`src/rtl/if_pc_ctrl.sv`:
```
// Fetch sequencer: holds the architectural fetch PC, captures each fetched
// instruction into a one-entry slot handed to decode with valid/ready, and
// handles redirects, jalr operand stalls, fetch exceptions and debug halt.
module if_pc_ctrl #(
  parameter int                  PC_WIDTH    = 32,
  parameter int                  INSTR_WIDTH = 32,
  parameter logic [PC_WIDTH-1:0] RESET_PC    = 32'h8000_0000
) (
  input  logic                   clk,
  input  logic                   rst_n,
  output logic [PC_WIDTH-1:0]    pc_o,
  input  logic [PC_WIDTH-1:0]    if_pc_next_i,
  input  logic [INSTR_WIDTH-1:0] if_instr_i,
  input  logic                   if_jalr_rs1_en_i,
  input  logic                   jalr_rs1_busy_i,
  input  logic                   if_pc_misalign_i,
  input  logic                   if_bus_err_i,
  output logic                   id_valid_o,
  input  logic                   id_ready_i,
  output logic [PC_WIDTH-1:0]    id_pc_o,
  output logic [INSTR_WIDTH-1:0] id_instr_o,
  output logic [1:0]             id_exc_o,
  input  logic                   redirect_valid_i,
  input  logic [PC_WIDTH-1:0]    redirect_pc_i,
  input  logic                   halt_req_i,
  output logic                   halted_o
);

  typedef enum logic [2:0] {
    ST_BOOT,
    ST_RUN,
    ST_WAIT_REDIR,
    ST_DRAIN,
    ST_HALT
  } state_e;

  state_e                 state_q, state_d;
  logic [PC_WIDTH-1:0]    pc_q, pc_d;
  logic                   valid_q, valid_d;
  logic [PC_WIDTH-1:0]    id_pc_q, id_pc_d;
  logic [INSTR_WIDTH-1:0] id_instr_q, id_instr_d;
  logic [1:0]             id_exc_q, id_exc_d;
  logic                   halted_q, halted_d;

  logic       slot_free;
  logic       stall;
  logic [1:0] fetch_exc;

  assign slot_free = !valid_q || id_ready_i;
  assign stall     = if_jalr_rs1_en_i && jalr_rs1_busy_i;
  assign fetch_exc = {if_bus_err_i, if_pc_misalign_i};

  // Next-state, PC and output-slot update; redirect overrides everything but BOOT.
  always_comb begin
    state_d    = state_q;
    pc_d       = pc_q;
    valid_d    = valid_q;
    id_pc_d    = id_pc_q;
    id_instr_d = id_instr_q;
    id_exc_d   = id_exc_q;

    if (state_q != ST_BOOT && redirect_valid_i) begin
      // Flush the slot even if decode is taking it this cycle.
      pc_d    = redirect_pc_i;
      valid_d = 1'b0;
      if (state_q != ST_HALT) begin
        state_d = halt_req_i ? ST_DRAIN : ST_RUN;
      end
    end else begin
      case (state_q)
        ST_BOOT: begin
          state_d = halt_req_i ? ST_DRAIN : ST_RUN;
        end
        ST_RUN: begin
          if (slot_free) begin
            valid_d = 1'b0;
          end
          if (halt_req_i) begin
            state_d = ST_DRAIN;
          end else if (slot_free && !stall) begin
            valid_d  = 1'b1;
            id_pc_d  = pc_q;
            id_exc_d = fetch_exc;
            if (fetch_exc != 2'b00) begin
              // Faulting fetch: deliver an empty packet, freeze PC until commit redirects.
              id_instr_d = '0;
              state_d    = ST_WAIT_REDIR;
            end else begin
              id_instr_d = if_instr_i;
              pc_d       = if_pc_next_i;
            end
          end
        end
        ST_WAIT_REDIR: begin
          if (id_ready_i) begin
            valid_d = 1'b0;
          end
        end
        ST_DRAIN: begin
          if (id_ready_i) begin
            valid_d = 1'b0;
          end
          if (!valid_q || id_ready_i) begin
            state_d = ST_HALT;
          end
        end
        ST_HALT: begin
          if (!halt_req_i) begin
            state_d = ST_RUN;
          end
        end
        default: begin
          state_d = ST_BOOT;
        end
      endcase
    end

    halted_d = (state_d == ST_HALT);
  end

  // State, PC and slot registers.
  always_ff @(posedge clk or negedge rst_n) begin
    if (!rst_n) begin
      state_q    <= ST_BOOT;
      pc_q       <= RESET_PC;
      valid_q    <= 1'b0;
      id_pc_q    <= '0;
      id_instr_q <= '0;
      id_exc_q   <= 2'b00;
      halted_q   <= 1'b0;
    end else begin
      state_q    <= state_d;
      pc_q       <= pc_d;
      valid_q    <= valid_d;
      id_pc_q    <= id_pc_d;
      id_instr_q <= id_instr_d;
      id_exc_q   <= id_exc_d;
      halted_q   <= halted_d;
    end
  end

  assign pc_o       = pc_q;
  assign id_valid_o = valid_q;
  assign id_pc_o    = id_pc_q;
  assign id_instr_o = id_instr_q;
  assign id_exc_o   = id_exc_q;
  assign halted_o   = halted_q;

endmodule
```
`config.mk`:
```
export PLATFORM = asap7
export DESIGN_NAME = if_pc_ctrl
export DESIGN_NICKNAME = d
export VERILOG_FILES = /design/src/rtl/if_pc_ctrl.sv
export SDC_FILE = /design/constraint.sdc
export NUM_CORES = 1
export LEC_CHECK = 0
export BUFFER_PORTS_ARGS = -buffer_cell BUFx2_ASAP7_75t_R
export CORE_MARGIN = 1
export CORE_UTILIZATION = 35
export CORNER = TC
export CTS_CLUSTER_DIAMETER = 8
export DETAILED_ROUTE_END_ITERATION = 6
export PLACE_DENSITY_LB_ADDON = 0.25
export SLEW_MARGIN = 30
export SYNTH_ARGS = -nofsm -noshare
export SYNTH_HDL_FRONTEND = slang
export SYNTH_SLANG_ARGS = --single-unit
```
`constraint.sdc`:
```
# times in ps, capacitances in fF
create_clock -name clk -period 305 [get_ports clk]
set_input_delay 15.25 -clock clk [delete_from_list [all_inputs] [get_ports clk]]
set_output_delay 15.25 -clock clk [all_outputs]
set_load 5 [all_outputs]
```
* After elaboration in Yosys (flattened, before gate mapping) *
Index checks and enable logic that the tools add are counted.

storage, ports and cells
  output and inout port bits = 100
  register bits = 103
  input bits = 105
  logic and storage cells = 55

operators by class
  equal/unequal tests = 9
  multiplexer cells = 21
  reductions and logical operators = 16
  bitwise logic cells = 2

operator list
  kind                                                   count
  2-to-1 mux 32 bit                                      6
  2-to-1 mux 3 bit                                       7
  one-hot mux 3 bit (5 select lines)                     1
  AND reduction 4 bit                                    2
  equality test 3 x 2 -> 1 bit, second input constant    2
  equality test 3 bit, second input constant             2
  nonzero test 2 bit                                     3
  nonzero test 3 bit                                     2
  2-to-1 mux 1 bit                                       5
  equality test 3 x 1 -> 1 bit, second input constant    1
  logical AND 1 bit                                      3
  logical NOT 3 bit                                      1
  inequality test 3 x 1 -> 1 bit, second input constant  1
  inequality test 3 bit, second input constant           1
  logical NOT 1 bit                                      2
  2-to-1 mux 2 bit                                       1
  inequality test 2 x 1 -> 1 bit, second input constant  1
  inequality test 2 bit, second input constant           1
  inverter 1 bit                                         2
  one-hot mux 1 bit (2 select lines)                     1
  AND reduction 2 bit                                    1
  OR reduction 2 bit                                     1
  logical OR 1 bit                                       1

* Longest topological paths before layout *
Gate-level depths: netlist of run 1.

  depth after elaboration = 8
  mapped depth = 7
  gate-level depth less buffers = 4

* Least setup slack after synthesis of run 1 *
OpenSTA, ideal clock, no wires.

  path kind = reg2reg
  start point = reg valid_q (netlist: id_valid_o)
  end point = reg valid_q (netlist: id_valid_o)
  buffers on the path = 2
  cell stages (with the launch flop) = 7
  setup slack = 47.1 ps
  library setup time = 18.5 ps
  clock period less this slack = 257.9 ps
  data required time = 286.5 ps
  arrival = 239.4 ps
  cell sequence = DFFASRHQNx1 NOR2x1 OR5x1 BUFx4f BUFx6f OA211x2 INVx2

on the way
  cells in the longest elaborated chain, start to end = 7
  elaborated cells between the ends (all ways) = 8
  those cells by class = mux (5); reduce/logical (3)

ends and longest elaborated chain
  element                                                line    text
  start, declared                                        39      logic valid_q, valid_d;
  start signal, assigned                                 134     valid_q <= valid_d;
  logical NOT 1 bit                                      49      assign slot_free = !valid_q || id_ready_i;
  logical OR 1 bit                                       49
  2-to-1 mux 1 bit or logical AND 1 bit (tied branches)  75, 80
  2-to-1 mux 1 bit                                       80      end else if (slot_free && !stall) begin
  2-to-1 mux 1 bit *                                     78      if (halt_req_i) begin
  one-hot mux 1 bit (2 select lines) *                   70      case (state_q)
  2-to-1 mux 1 bit *                                     62      if (state_q != ST_BOOT && redirect_valid_i) begin

Mark *: on every way between the ends. The rest lies on a longest branch, timed or not.
A chain may end at the register's enable or synchronous reset.

* Final worst setup path of run 1 *
  start point = reg state_q[0]
  end point = reg id_pc_q[6] (netlist: id_pc_o[6])

on the way
  cells in the longest elaborated chain, start to end = 4
  elaborated cells between the ends (all ways) = 5
  those cells by class = eq/ne (1); bitwise (1); reduce/logical (3)

ends and longest elaborated chain
  element                                 line  text
  start, declared                         37    state_e state_q, state_d;
  start signal, assigned                  132   state_q <= state_d;
  nonzero test 3 bit                      62
  logical AND 1 bit                       62
  inverter 1 bit (no source line)         -
  AND reduction 4 bit (no source line) *  -
  end signal, assigned                    135   id_pc_q <= id_pc_d;
  end, declared                           40    logic [PC_WIDTH-1:0] id_pc_q, id_pc_d;

Marked as above.

==> results of run 1 <==
## repair_timing
action / in CTS / in global routing
hold endpoints to repair: 107 / 0
resized for setup: 0 / 0
setup buffers: 0 / 0
hold buffers: 162 / 0
## power breakdown
group | switching (uW) | leakage [uW] | total, uW | internal [uW]
combinational | 764 | 0.0555 | 1340 | 573
clock | 132 | 0.00229 | 230 | 97.9
sequential | 88.4 | 0.0183 | 765 | 677
total | 984 | 0.0760 | 2330 | 1350
## worst max-delay path, delay by kind of cell (launching register included)
family	cells	cell delay, ps
simple gates	2	77
flops	1	79
buf+inv	2	73
compound gates	1	25
## flip-flops by register name, indices dropped and copies added (netlist names)
signal      cells
id_exc_o        2
pc_o           32
id_pc_o        32
state_q         2
halted_o        1
id_valid_o      1
id_instr_o     32
## placed cells by master (no fill, tap or decap), types with 2 or more instances in the layout
| cell type | count |
|---|---|
| BUFx4 | 9 |
| NOR2x1 | 4 |
| AO21x1 | 95 |
| BUFx2 | 365 |
| DFFASRHQNx1 | 102 |
| INVx3 | 3 |
| AND4x1 | 2 |
| OR5x1 | 2 |
| OA21x2 | 66 |
| AO21x2 | 5 |
| OR3x1 | 2 |
| AND2x2 | 3 |
| AND3x1 | 65 |
| BUFx6f | 7 |
| TIEHIx1 | 102 |
| BUFx3 | 9 |
| BUFx10 | 3 |
| OR4x1 | 2 |
| INVx1 | 103 |
| OA211x2 | 2 |
| NAND2x1 | 36 |
## logic make-up (layout without fill, tap and decap cells)
| logic type | count (synthesis) | in the layout | synth area share, % |
|---|---|---|---|
| AO/OA/AOI/OAI | 173 | 173 | 22.19 |
| buffers and inverters | 144 | 502 | 10.84 |
| flip-flops | 102 | 102 | 52.17 |
| other | 1 | 102 | 0.05902 |
| AND/OR/NAND/NOR | 120 | 120 | 14.74 |
## area by class of cell
cell class	instances	area (um2)
fillers	1158	98.50
inverters	104	4.564
multi-input cells	293	27.37
clock inverters	4	0.3208
tie cells	102	4.461
repair buffers	382	28.62
flip-flops and latches	102	38.67
clock buffers	12	1.502
well taps	106	3.091
## metrics by stage
stage          hold WS, ps  power (uW)
3_3_place_gp         38.62        2055
5_1_grt            0.03006        2413
6_report             2.336        2333
4_1_cts            0.02103        2348
3_5_place_dp         39.29        2060
2_1_floorplan       -11.42        1745
## final timing paths
check,depth (start not counted),from,end,slack [ps]
min in group asynchronous,5,rst_n,pc_o[31]$_DFFE_PN1P_,5
min,4,if_bus_err_i,id_exc_o[1]$_DFFE_PN0P_,2
max reg2reg,5,state_q[0]$_DFF_PN0_,id_pc_o[6]$_DFFE_PN0P_,4
min reg2reg,2,pc_o[21]$_DFFE_PN0P_,id_pc_o[21]$_DFFE_PN0P_,69
max in group asynchronous,5,rst_n,id_instr_o[11]$_DFFE_PN0P_,215
max,5,state_q[0]$_DFF_PN0_,id_pc_o[6]$_DFFE_PN0P_,4
## metal layers
layer / vias to the layer above / wire (um) / part of all wire, % / global-route usage (%)
M7: - / 0 / 0 / 0
M5: 0 / 128 / 6.7 / 3.932
M3: 401 / 897 / 47 / 16.58
M6: 0 / 0 / 0 / 0
M1: 2549 / - / - / -
M2: 3439 / 711 / 37 / 18.11
M4: 132 / 166 / 8.7 / 2.743
==> reports/qor.csv, run 1 <==
stage,metric,value,unit
run_status,status,"finished, final reports clean",
clock_tree,Root Buffer Master,BUFx4,
logic_synthesis,Post-synth ARST share,100.0,%
sta,"Hold Violations, Final",0,
grt,first-pass GRT wire length,3.007,mm
logic_synthesis,largest area contributor in the netlist,DFFASRHQNx1,
route,remaining antenna violation count,0,
critical_path,slowest cell delay on critical path,79,ps
route,post-DR vias/cell,5.901,
power,Leak,0.07603,uW
logic_synthesis,synthesized area per cell,0.1372,um2
sta,min cycle time layout,300.8,ps
sta,Final Max Slew Viols,0,
logic_synthesis,most numerous cell in the Yosys netlist,INVx1,
die,Die X,16.55,um
sta,Slew HR,46.91,%
logic_synthesis,Synth Instances,540,
finish,area grow syn2layout,46.53,%
grt,largest net degree at the start of global routing,59,
route,drt total wl,1.903,mm
finish,Layout Cells excl Fill,1105,
sta,unrepaired setup endpoints after global routing,false,
clock_tree,"Clk Latency, worst-skew pair",67,ps
grt,grt total ovfl,0,
finish,share of cells above drive strength 1,47.95,%
critical_path,crit path max fanout,58,
route,drt initial violations,76,
clock_tree,CTS tree,done,
sta,final setup margin,4.178,ps
hold_path,class of the worst hold path,in2reg,
clock_tree,number of CTS-inserted buffers,9,
critical_path,Worst Path Required,356,ps
logic_synthesis,leading register cell type out of synthesis,DFFASRHQNx1,
die,Die H,16.55,um
die,Initial Util,35.79,%
sta,worst clock skew,4.863,ps
critical_path,critical path startpoint category,register,
sta,measured slew at the worst slew-check pin,169.9,ps
sta,fin crit share,98.63,%
grt,GRT Overall Usage,8.409,%
finish,post-route cell area,108.6,um2
job,max_cap viols,0,
die,std cell rows,53,
route,Residual DRC,0,
logic_synthesis,number of distinct library cells after synthesis,29,
grt,vias in the first global route,6356,
critical_path,CP arrival,352,ps
die,Core Area,207.1,um2
logic_synthesis,Seq cells post-synth,102,
place,number of I/O port buffers,204,
logic_synthesis,Post-synth top cells,"INVx1 (103), DFFASRHQNx1 (102), AO21x1 (95)",
clock_tree,Worst-path clk slew,29,ps
clock_tree,clock sinks,102,
place,post-placement cell area,94.96,um2
sta,Setup Viol. Count Final,0,
logic_synthesis,Post-Syn Area,74.11,um2
place,Post-Place Cells,927,
place,dpl ws,20.36,ps
sta,Peak Freq,3.324,GHz
route,router iterations before antenna repair,4,
power,Peak supply drop,4.875,mV
sta,Final TNS setup,0,ps
finish,post-layout util,52.44,%
logic_synthesis,Ys Warns,1,
critical_path,Worst Setup End Kind,register,
logic_synthesis,main area contributors after synthesis,"DFFASRHQNx1 (52%), AO21x1 (11%), OA21x2 (9.1%)",
critical_path,worst path cell trace,BUFx3 -> OR5x1 -> BUFx6f -> NAND2x1 -> OA21x2,
logic_synthesis,post-synth top area share,52.17,%
clock_tree,clk buf depth,2,
die,I/O pins,205,
finish,fin nets,1099,
clock_tree,htree depth,3,
place,HPWL after DPL,1.302,mm
finish,Ant. Diodes,0,
route,total number of vias,6521,
logic_synthesis,sequential element share of the synthesized area,52.17,%
critical_path,WS Path Type,reg2reg,
power,PwrDens,21480,nW/um2
place,RePlAce Congestion,0.5149,
die,die area,273.9,um2
route,Routed WL per cell,1.722,um
critical_path,slowest library cell on the worst path,DFFASRHQNx1,
Note: power is estimated with default switching activity, not from simulation.
==> inputs of run 2 (changes only) <==
--- a/config.mk
+++ b/config.mk
@@ -6,8 +6,10 @@
 export NUM_CORES = 1
 export LEC_CHECK = 0
 export BUFFER_PORTS_ARGS = -buffer_cell BUFx2_ASAP7_75t_R
+export CELL_PAD_IN_SITES_DETAIL_PLACEMENT = 1
+export CELL_PAD_IN_SITES_GLOBAL_PLACEMENT = 2
 export CORE_MARGIN = 1
-export CORE_UTILIZATION = 35
+export CORE_UTILIZATION = 32
 export CORNER = TC
 export CTS_CLUSTER_DIAMETER = 8
 export DETAILED_ROUTE_END_ITERATION = 6
==> constraint.sdc (replaced) <==
# times in ps, capacitances in fF
create_clock -name clk -period 305 [get_ports clk]
set_input_delay 61 -clock clk [delete_from_list [all_inputs] [get_ports clk]]
set_output_delay 61 -clock clk [all_outputs]
set_load 5 [all_outputs]
==> reports/qor.csv, run 2 (same netlist as run 1, synthesis figures left out) <==
stage,metric,value,unit,change
clock_tree,"Clk Latency, worst-skew pair",67,ps,about the same
sta,Setup Viol. Count Final,16,,+16
route,drt initial violations,156,,+110%
place,RePlAce Congestion,0.5497,,+6.8%
power,Peak supply drop,5.443,mV,+12%
sta,"Hold Violations, Final",0,,unchanged
clock_tree,CTS tree,done,,
critical_path,slowest cell delay on critical path,64,ps,-15 ps
sta,Peak Freq,3.131,GHz,-5.8%
route,Routed WL per cell,2.005,um,+16%
power,PwrDens,23240,nW/um2,+8.2%
die,Die H,17.22,um,+4.0%
finish,Ant. Diodes,0,,unchanged
critical_path,Crit path max-delay family,simple AND/OR/NAND/NOR gates,,
critical_path,Worst Setup End Kind,register,,
place,HPWL after DPL,1.438,mm,+10%
job,max_cap viols,0,,unchanged
route,post-DR vias/cell,6.310,,+6.9%
route,drt total wl,1.917,mm,+0.74%
place,number of I/O port buffers,204,,unchanged
sta,measured slew at the worst slew-check pin,171.6,ps,+1.731 ps
finish,share of cells above drive strength 1,38.63,%,-9.3 points
power,Leak,0.06546,uW,-14%
finish,Layout Cells excl Fill,956,,-13%
grt,largest net degree at the start of global routing,61,,+3.4%
finish,most frequent cells in the layout,"BUFx2 (204), INVx1 (103), DFFASRHQNx1 (102), TIEHIx1 (102), AO21x1 (95)",,
critical_path,Worst R2R End,id_pc_o[4]$_DFFE_PN0P_,,
power,Tot Pwr,2269,uW,-2.7%
route,router iterations before antenna repair,4,,unchanged
route,Residual DRC,0,,unchanged
finish,area grow syn2layout,31.73,%,
critical_path,WS Path Type,reg2reg,,
place,dpl ws,4.041,ps,-16.32 ps
clock_tree,clk buf depth,2,,unchanged
run_status,status,"complete, but fails checks",,
critical_path,Buffers & Inverters on Critical Path,2,,unchanged
place,Post-Place Cells,934,,+0.76%
hold_path,class of the worst hold path,in2async,,
sta,Final Max Slew Viols,0,,unchanged
sta,worst clock skew,4.617,ps,-0.2456 ps
die,die area,296.5,um2,+8.2%
die,I/O pins,205,,unchanged
clock_tree,htree depth,3,,unchanged
critical_path,worst path cell trace,BUFx3 -> NAND2x1 -> OR5x1 -> BUFx6f -> NAND2x1 -> OA21x2,,
clock_tree,clock sinks,102,,unchanged
critical_path,Reg-to-Reg Start,halted_o$_DFF_PN0_,,
die,Core Area,229.4,um2,+11%
grt,vias in the first global route,5993,,-5.7%
finish,"most common cell after layout, fill and taps aside",BUFx2,,
clock_tree,Root Buffer Master,BUFx4,,
grt,first-pass GRT wire length,3.006,mm,about the same
clock_tree,number of CTS-inserted buffers,9,,unchanged
critical_path,CP arrival,369,ps,+18 ps
sta,final setup margin,-14.40,ps,-18.58 ps
run_status,failing checks,setup timing,,
sta,unrepaired setup endpoints after global routing,false,,
critical_path,Worst Path Required,355,ps,about the same
critical_path,r2r setup slk,-14,ps,-19 ps
grt,GRT Overall Usage,7.839,%,-0.57 points
route,total number of vias,6032,,-7.5%
sta,min cycle time layout,319.4,ps,+18.58 ps
grt,grt total ovfl,0,,unchanged
critical_path,CP dominant cell by count,NAND2x1,,
critical_path,critical path startpoint category,register,,
clock_tree,Worst-path clk slew,32,ps,+3 ps
finish,fin nets,944,,-14%
critical_path,crit path max fanout,60,,+3.4%
sta,fin crit share,104.7,%,+6.1 points
die,Initial Util,32.30,%,-3.5 points
sta,Slew HR,46.37,%,-0.54 points
route,remaining antenna violation count,0,,unchanged
critical_path,slowest library cell on the worst path,DFFASRHQNx1,,
die,std cell rows,56,,+5.7%
critical_path,Worst Reg-to-Reg Cells,6,,+1
die,Die X,17.22,um,+4.0%
## run 2: cell count changes in the layout (fill, tap and decap cells not counted)
| cell | change |
|---|---|
| NAND2x1 | -2 |
| NAND2x2 | +2 |
| INVx4 | +4 |
| BUFx3 | +6 |
| INVx3 | -2 |
| BUFx10 | -3 |
| BUFx6f | +1 |
| BUFx2 | -161 |
| INVx5 | -1 |
| CKINVDCx5p33 | +1 |
## run 2: layout make-up
cell class                 instances  area [um2]
fill                            1584       131.8
multi-input combinational        293       27.48
clock inverter                     6      0.7436
tap                              112       3.266
sequential                       102       38.67
timing repair buffer             227       17.35
tie                              102       4.461
inverter                         104       4.564
clock buffer                      10       1.094
## run 2: power by group
part | switching (uW) | total [uW] | internal [uW]
combinational | 754 | 1290 | 536
sequential | 88.3 | 765 | 676
clock | 139 | 214 | 74.7
## run 2: worst max path at each step
stage                      startpoint                      end  slack [ps]  cells past startpoint
6_report           halted_o$_DFF_PN0_   id_pc_o[4]$_DFFE_PN0P_         -14                      6
3_3_place_gp               halt_req_i   id_pc_o[8]$_DFFE_PN0P_          10                      6
5_1_grt        id_valid_o$_DFFE_PN0P_  id_pc_o[18]$_DFFE_PN0P_           8                      5
4_1_cts          state_q[0]$_DFF_PN0_   id_pc_o[7]$_DFFE_PN0P_          19                      4
3_5_place_dp               halt_req_i   id_pc_o[7]$_DFFE_PN0P_           4                      6
2_1_floorplan  id_valid_o$_DFFE_PN0P_   id_valid_o$_DFFE_PN0P_          47                      6
## run 2: timing repair
item,CTS,global route
setup buffers,1,4
resized for setup,0,2
endpoints found under the hold margin,3,0
setup endpoints to repair,1,18
pin swaps,0,0
hold buffers,1,0
## run 2: stage by stage
step | area (um2) | util (%) | setup TNS [ps] | hold slack, ps
2_1_floorplan | 78.53 | - | 0 | 34.33
3_3_place_gp | 95.16 | 41.48 | 0 | 70.75
3_5_place_dp | 95.16 | 41.48 | 0 | 71.00
4_1_cts | 97.16 | 42.35 | 0 | 8.356
5_1_grt | 97.63 | 42.55 | 0 | 5.422
6_report | 97.63 | 42.55 | -162.4 | 11.75
## run 2: routing by layer
layer	wire, um	share of wire [%]	vias to the layer above	track usage (%)
M7	0	0	-	0
M2	732	38	3302	17.25
M6	0	0	0	0
M1	-	-	2239	-
M4	147	7.7	140	2.614
M5	132	6.9	2	3.991
M3	904	47	349	14.89
## run 2: worst reg2reg max path: stages (launching register included)
cell	delay (ps)
DFFASRHQNx1	64
BUFx3	27
NAND2x1	16
OR5x1	55
BUFx6f	34
NAND2x1	82
OA21x2	26
==> inputs of run 3 (changes only) <==
--- a/config.mk
+++ b/config.mk
@@ -8,12 +8,13 @@
 export BUFFER_PORTS_ARGS = -buffer_cell BUFx2_ASAP7_75t_R
 export CELL_PAD_IN_SITES_DETAIL_PLACEMENT = 1
 export CELL_PAD_IN_SITES_GLOBAL_PLACEMENT = 2
-export CORE_MARGIN = 1
+export CORE_MARGIN = 3
 export CORE_UTILIZATION = 32
 export CORNER = TC
 export CTS_CLUSTER_DIAMETER = 8
 export DETAILED_ROUTE_END_ITERATION = 6
 export PLACE_DENSITY_LB_ADDON = 0.25
+export SETUP_SLACK_MARGIN = 30.0
 export SLEW_MARGIN = 30
 export SYNTH_ARGS = -nofsm -noshare
 export SYNTH_HDL_FRONTEND = slang
==> reports/qor.csv, run 3 (same netlist as run 1, synthesis figures left out) <==
stage,metric,value,unit,change
sta,Final Max Slew Viols,0,,unchanged
job,max_cap viols,0,,unchanged
route,Residual DRC,0,,unchanged
route,remaining antenna violation count,0,,unchanged
die,std cell rows,55,,-1.8%
hold_path,hold_sp,if_bus_err_i,,
clock_tree,CTS tree,done,,
power,Leak,0.06592,uW,+0.70%
critical_path,Worst Path Required,355,ps,about the same
finish,post-layout util,43.25,%,+0.70 points
sta,final setup margin,27.50,ps,+41.90 ps
power,Flop pwr share,33.2,%,-0.5 points
clock_tree,clk buf depth,2,,unchanged
route,Routed WL per cell,2.478,um,+24%
power,Tot Pwr,2285,uW,+0.69%
critical_path,r2r setup slk,27,ps,+42 ps
die,Die H,21.22,um,+23%
power,Clock power frac,9.3,%,about the same
finish,share of cells above drive strength 1,38.63,%,unchanged
grt,largest net degree at the start of global routing,43,,-30%
clock_tree,number of CTS-inserted buffers,9,,unchanged
critical_path,Reg-to-Reg Start,halted_o$_DFF_PN0_,,
place,number of I/O port buffers,204,,unchanged
clock_tree,Worst-path clk slew,30,ps,-2 ps
critical_path,critical path startpoint category,register,,
critical_path,crit path max fanout,42,,-30%
critical_path,Worst Reg-to-Reg Cells,6,,unchanged
clock_tree,clock sinks,102,,unchanged
hold_path,Hold EP,id_exc_o[1]$_DFFE_PN0P_,,
sta,min cycle time layout,277.5,ps,-41.90 ps
sta,fin crit share,90.99,%,-14 points
route,router iterations before antenna repair,3,,-1
critical_path,Worst R2R End,id_pc_o[5]$_DFFE_PN0P_,,
clock_tree,Root Buffer Master,BUFx4,,
critical_path,WS Path Type,reg2reg,,
place,dpl ws,11.52,ps,+7.477 ps
route,post-DR vias/cell,6.179,,-2.1%
route,drt total wl,2.364,mm,+23%
grt,vias in the first global route,5880,,-1.9%
power,PwrDens,23440,nW/um2,+0.85%
die,die area,450.2,um2,+52%
finish,area grow syn2layout,31.52,%,
sta,Slew HR,55.38,%,+9.0 points
clock_tree,"Clk Latency, worst-skew pair",67,ps,about the same
grt,grt total ovfl,0,,unchanged
finish,fin nets,944,,unchanged
power,net load switching power,990.5,uW,+0.90%
finish,most frequent cells in the layout,"BUFx2 (205), INVx1 (102), DFFASRHQNx1 (102), TIEHIx1 (102), AO21x1 (95)",,
critical_path,worst setup path startpoint,halted_o$_DFF_PN0_,,
die,Die X,21.22,um,+23%
critical_path,CP arrival,328,ps,-42 ps
sta,Final TNS setup,0,ps,+162.4 ps
power,Peak supply drop,5.577,mV,+2.5%
route,drt initial violations,119,,-24%
sta,Peak Freq,3.604,GHz,+15%
die,Core Area,225.3,um2,-1.8%
grt,GRT Overall Usage,6.247,%,-1.6 points
die,I/O pins,205,,unchanged
clock_tree,htree depth,3,,unchanged
sta,Setup Viol. Count Final,0,,-16
sta,"Hold Violations, Final",0,,unchanged
hold_path,WHS Path Cells,2,,
grt,first-pass GRT wire length,3.503,mm,+17%
finish,"most common cell after layout, fill and taps aside",BUFx2,,
hold_path,class of the worst hold path,in2reg,,
sta,measured slew at the worst slew-check pin,142.8,ps,-28.85 ps
finish,Ant. Diodes,0,,unchanged
power,Internal,1294,uW,+0.53%
route,total number of vias,5895,,-2.3%
sta,worst clock skew,4.747,ps,+0.1302 ps
critical_path,Worst Setup End Kind,register,,
die,Initial Util,32.89,%,+0.59 points
power,Net Sw Frac,43.35,%,+0.092 points
run_status,status,"finished, final reports clean",,
power,combinational share of power,57.5,%,+0.6 points
place,HPWL after DPL,1.887,mm,+31%
sta,unrepaired setup endpoints after global routing,true,,
place,RePlAce Congestion,0.5376,,-2.2%
[run 3: power groups by stage]
stage                     clock network (uW)  registers [uW]  logic [uW]
after detailed placement                   0             787        1310
after floorplan                            0             763         982
after global routing                     231             771        1390
after CTS                                218             761        1340
after global placement                     0             784        1300
final                                    212             759        1310
[run 3: repair_timing]
item | CTS | global route
pin swaps | 0 | 1
setup endpoints to repair | 97 | 32
setup buffers | 5 | 0
hold buffers | 0 | 1
endpoints found under the hold margin | 0 | 3
resized for setup | 3 | 5
[run 3: worst max-delay path: stages, from the launching register on]
cell	delay, ps
DFFASRHQNx1	64
BUFx3	27
NAND2x1	15
OR5x1	53
BUFx10	38
NAND2x1	22
OA21x2	24
[run 3: cell type report]
class / count / area, um2
fill: 1577 / 127.9
sequential: 102 / 38.67
multi-input combinational: 293 / 27.43
timing repair buffer: 227 / 17.51
inverter: 104 / 4.578
tie: 102 / 4.461
tap: 110 / 3.208
clock buffer: 12 / 1.239
clock inverter: 4 / 0.3791
[run 3: stage by stage]
stage / cells / hold WS (ps) / area, um2
2_1_floorplan: 641 / 34.33 / 78.53
3_3_place_gp: 932 / 70.79 / 95.05
3_5_place_dp: 932 / 70.80 / 95.05
4_1_cts: 953 / 2.972 / 97.28
5_1_grt: 954 / 7.393 / 97.47
6_report: 954 / 13.75 / 97.47
[run 3: worst max-delay path by stage]
stage                        endpoint  slack, ps  depth (start not counted)
2_1_floorplan  id_valid_o$_DFFE_PN0P_         47                          6
3_3_place_gp   id_valid_o$_DFFE_PN0P_         13                          6
3_5_place_dp   id_valid_o$_DFFE_PN0P_         12                          6
4_1_cts                      halted_o         23                          3
5_1_grt                    id_valid_o         24                          3
6_report       id_pc_o[5]$_DFFE_PN0P_         27                          6
[run 3: routing by layer]
metal / GRT usage [%] / vias to the layer above / routed length (um)
M7: 0 / - / 0
M4: 4.693 / 143 / 344
M6: 0 / 0 / 0
M2: 10.81 / 3183 / 747
M5: 4.485 / 0 / 274
M3: 11.20 / 330 / 998
M1: - / 2239 / -
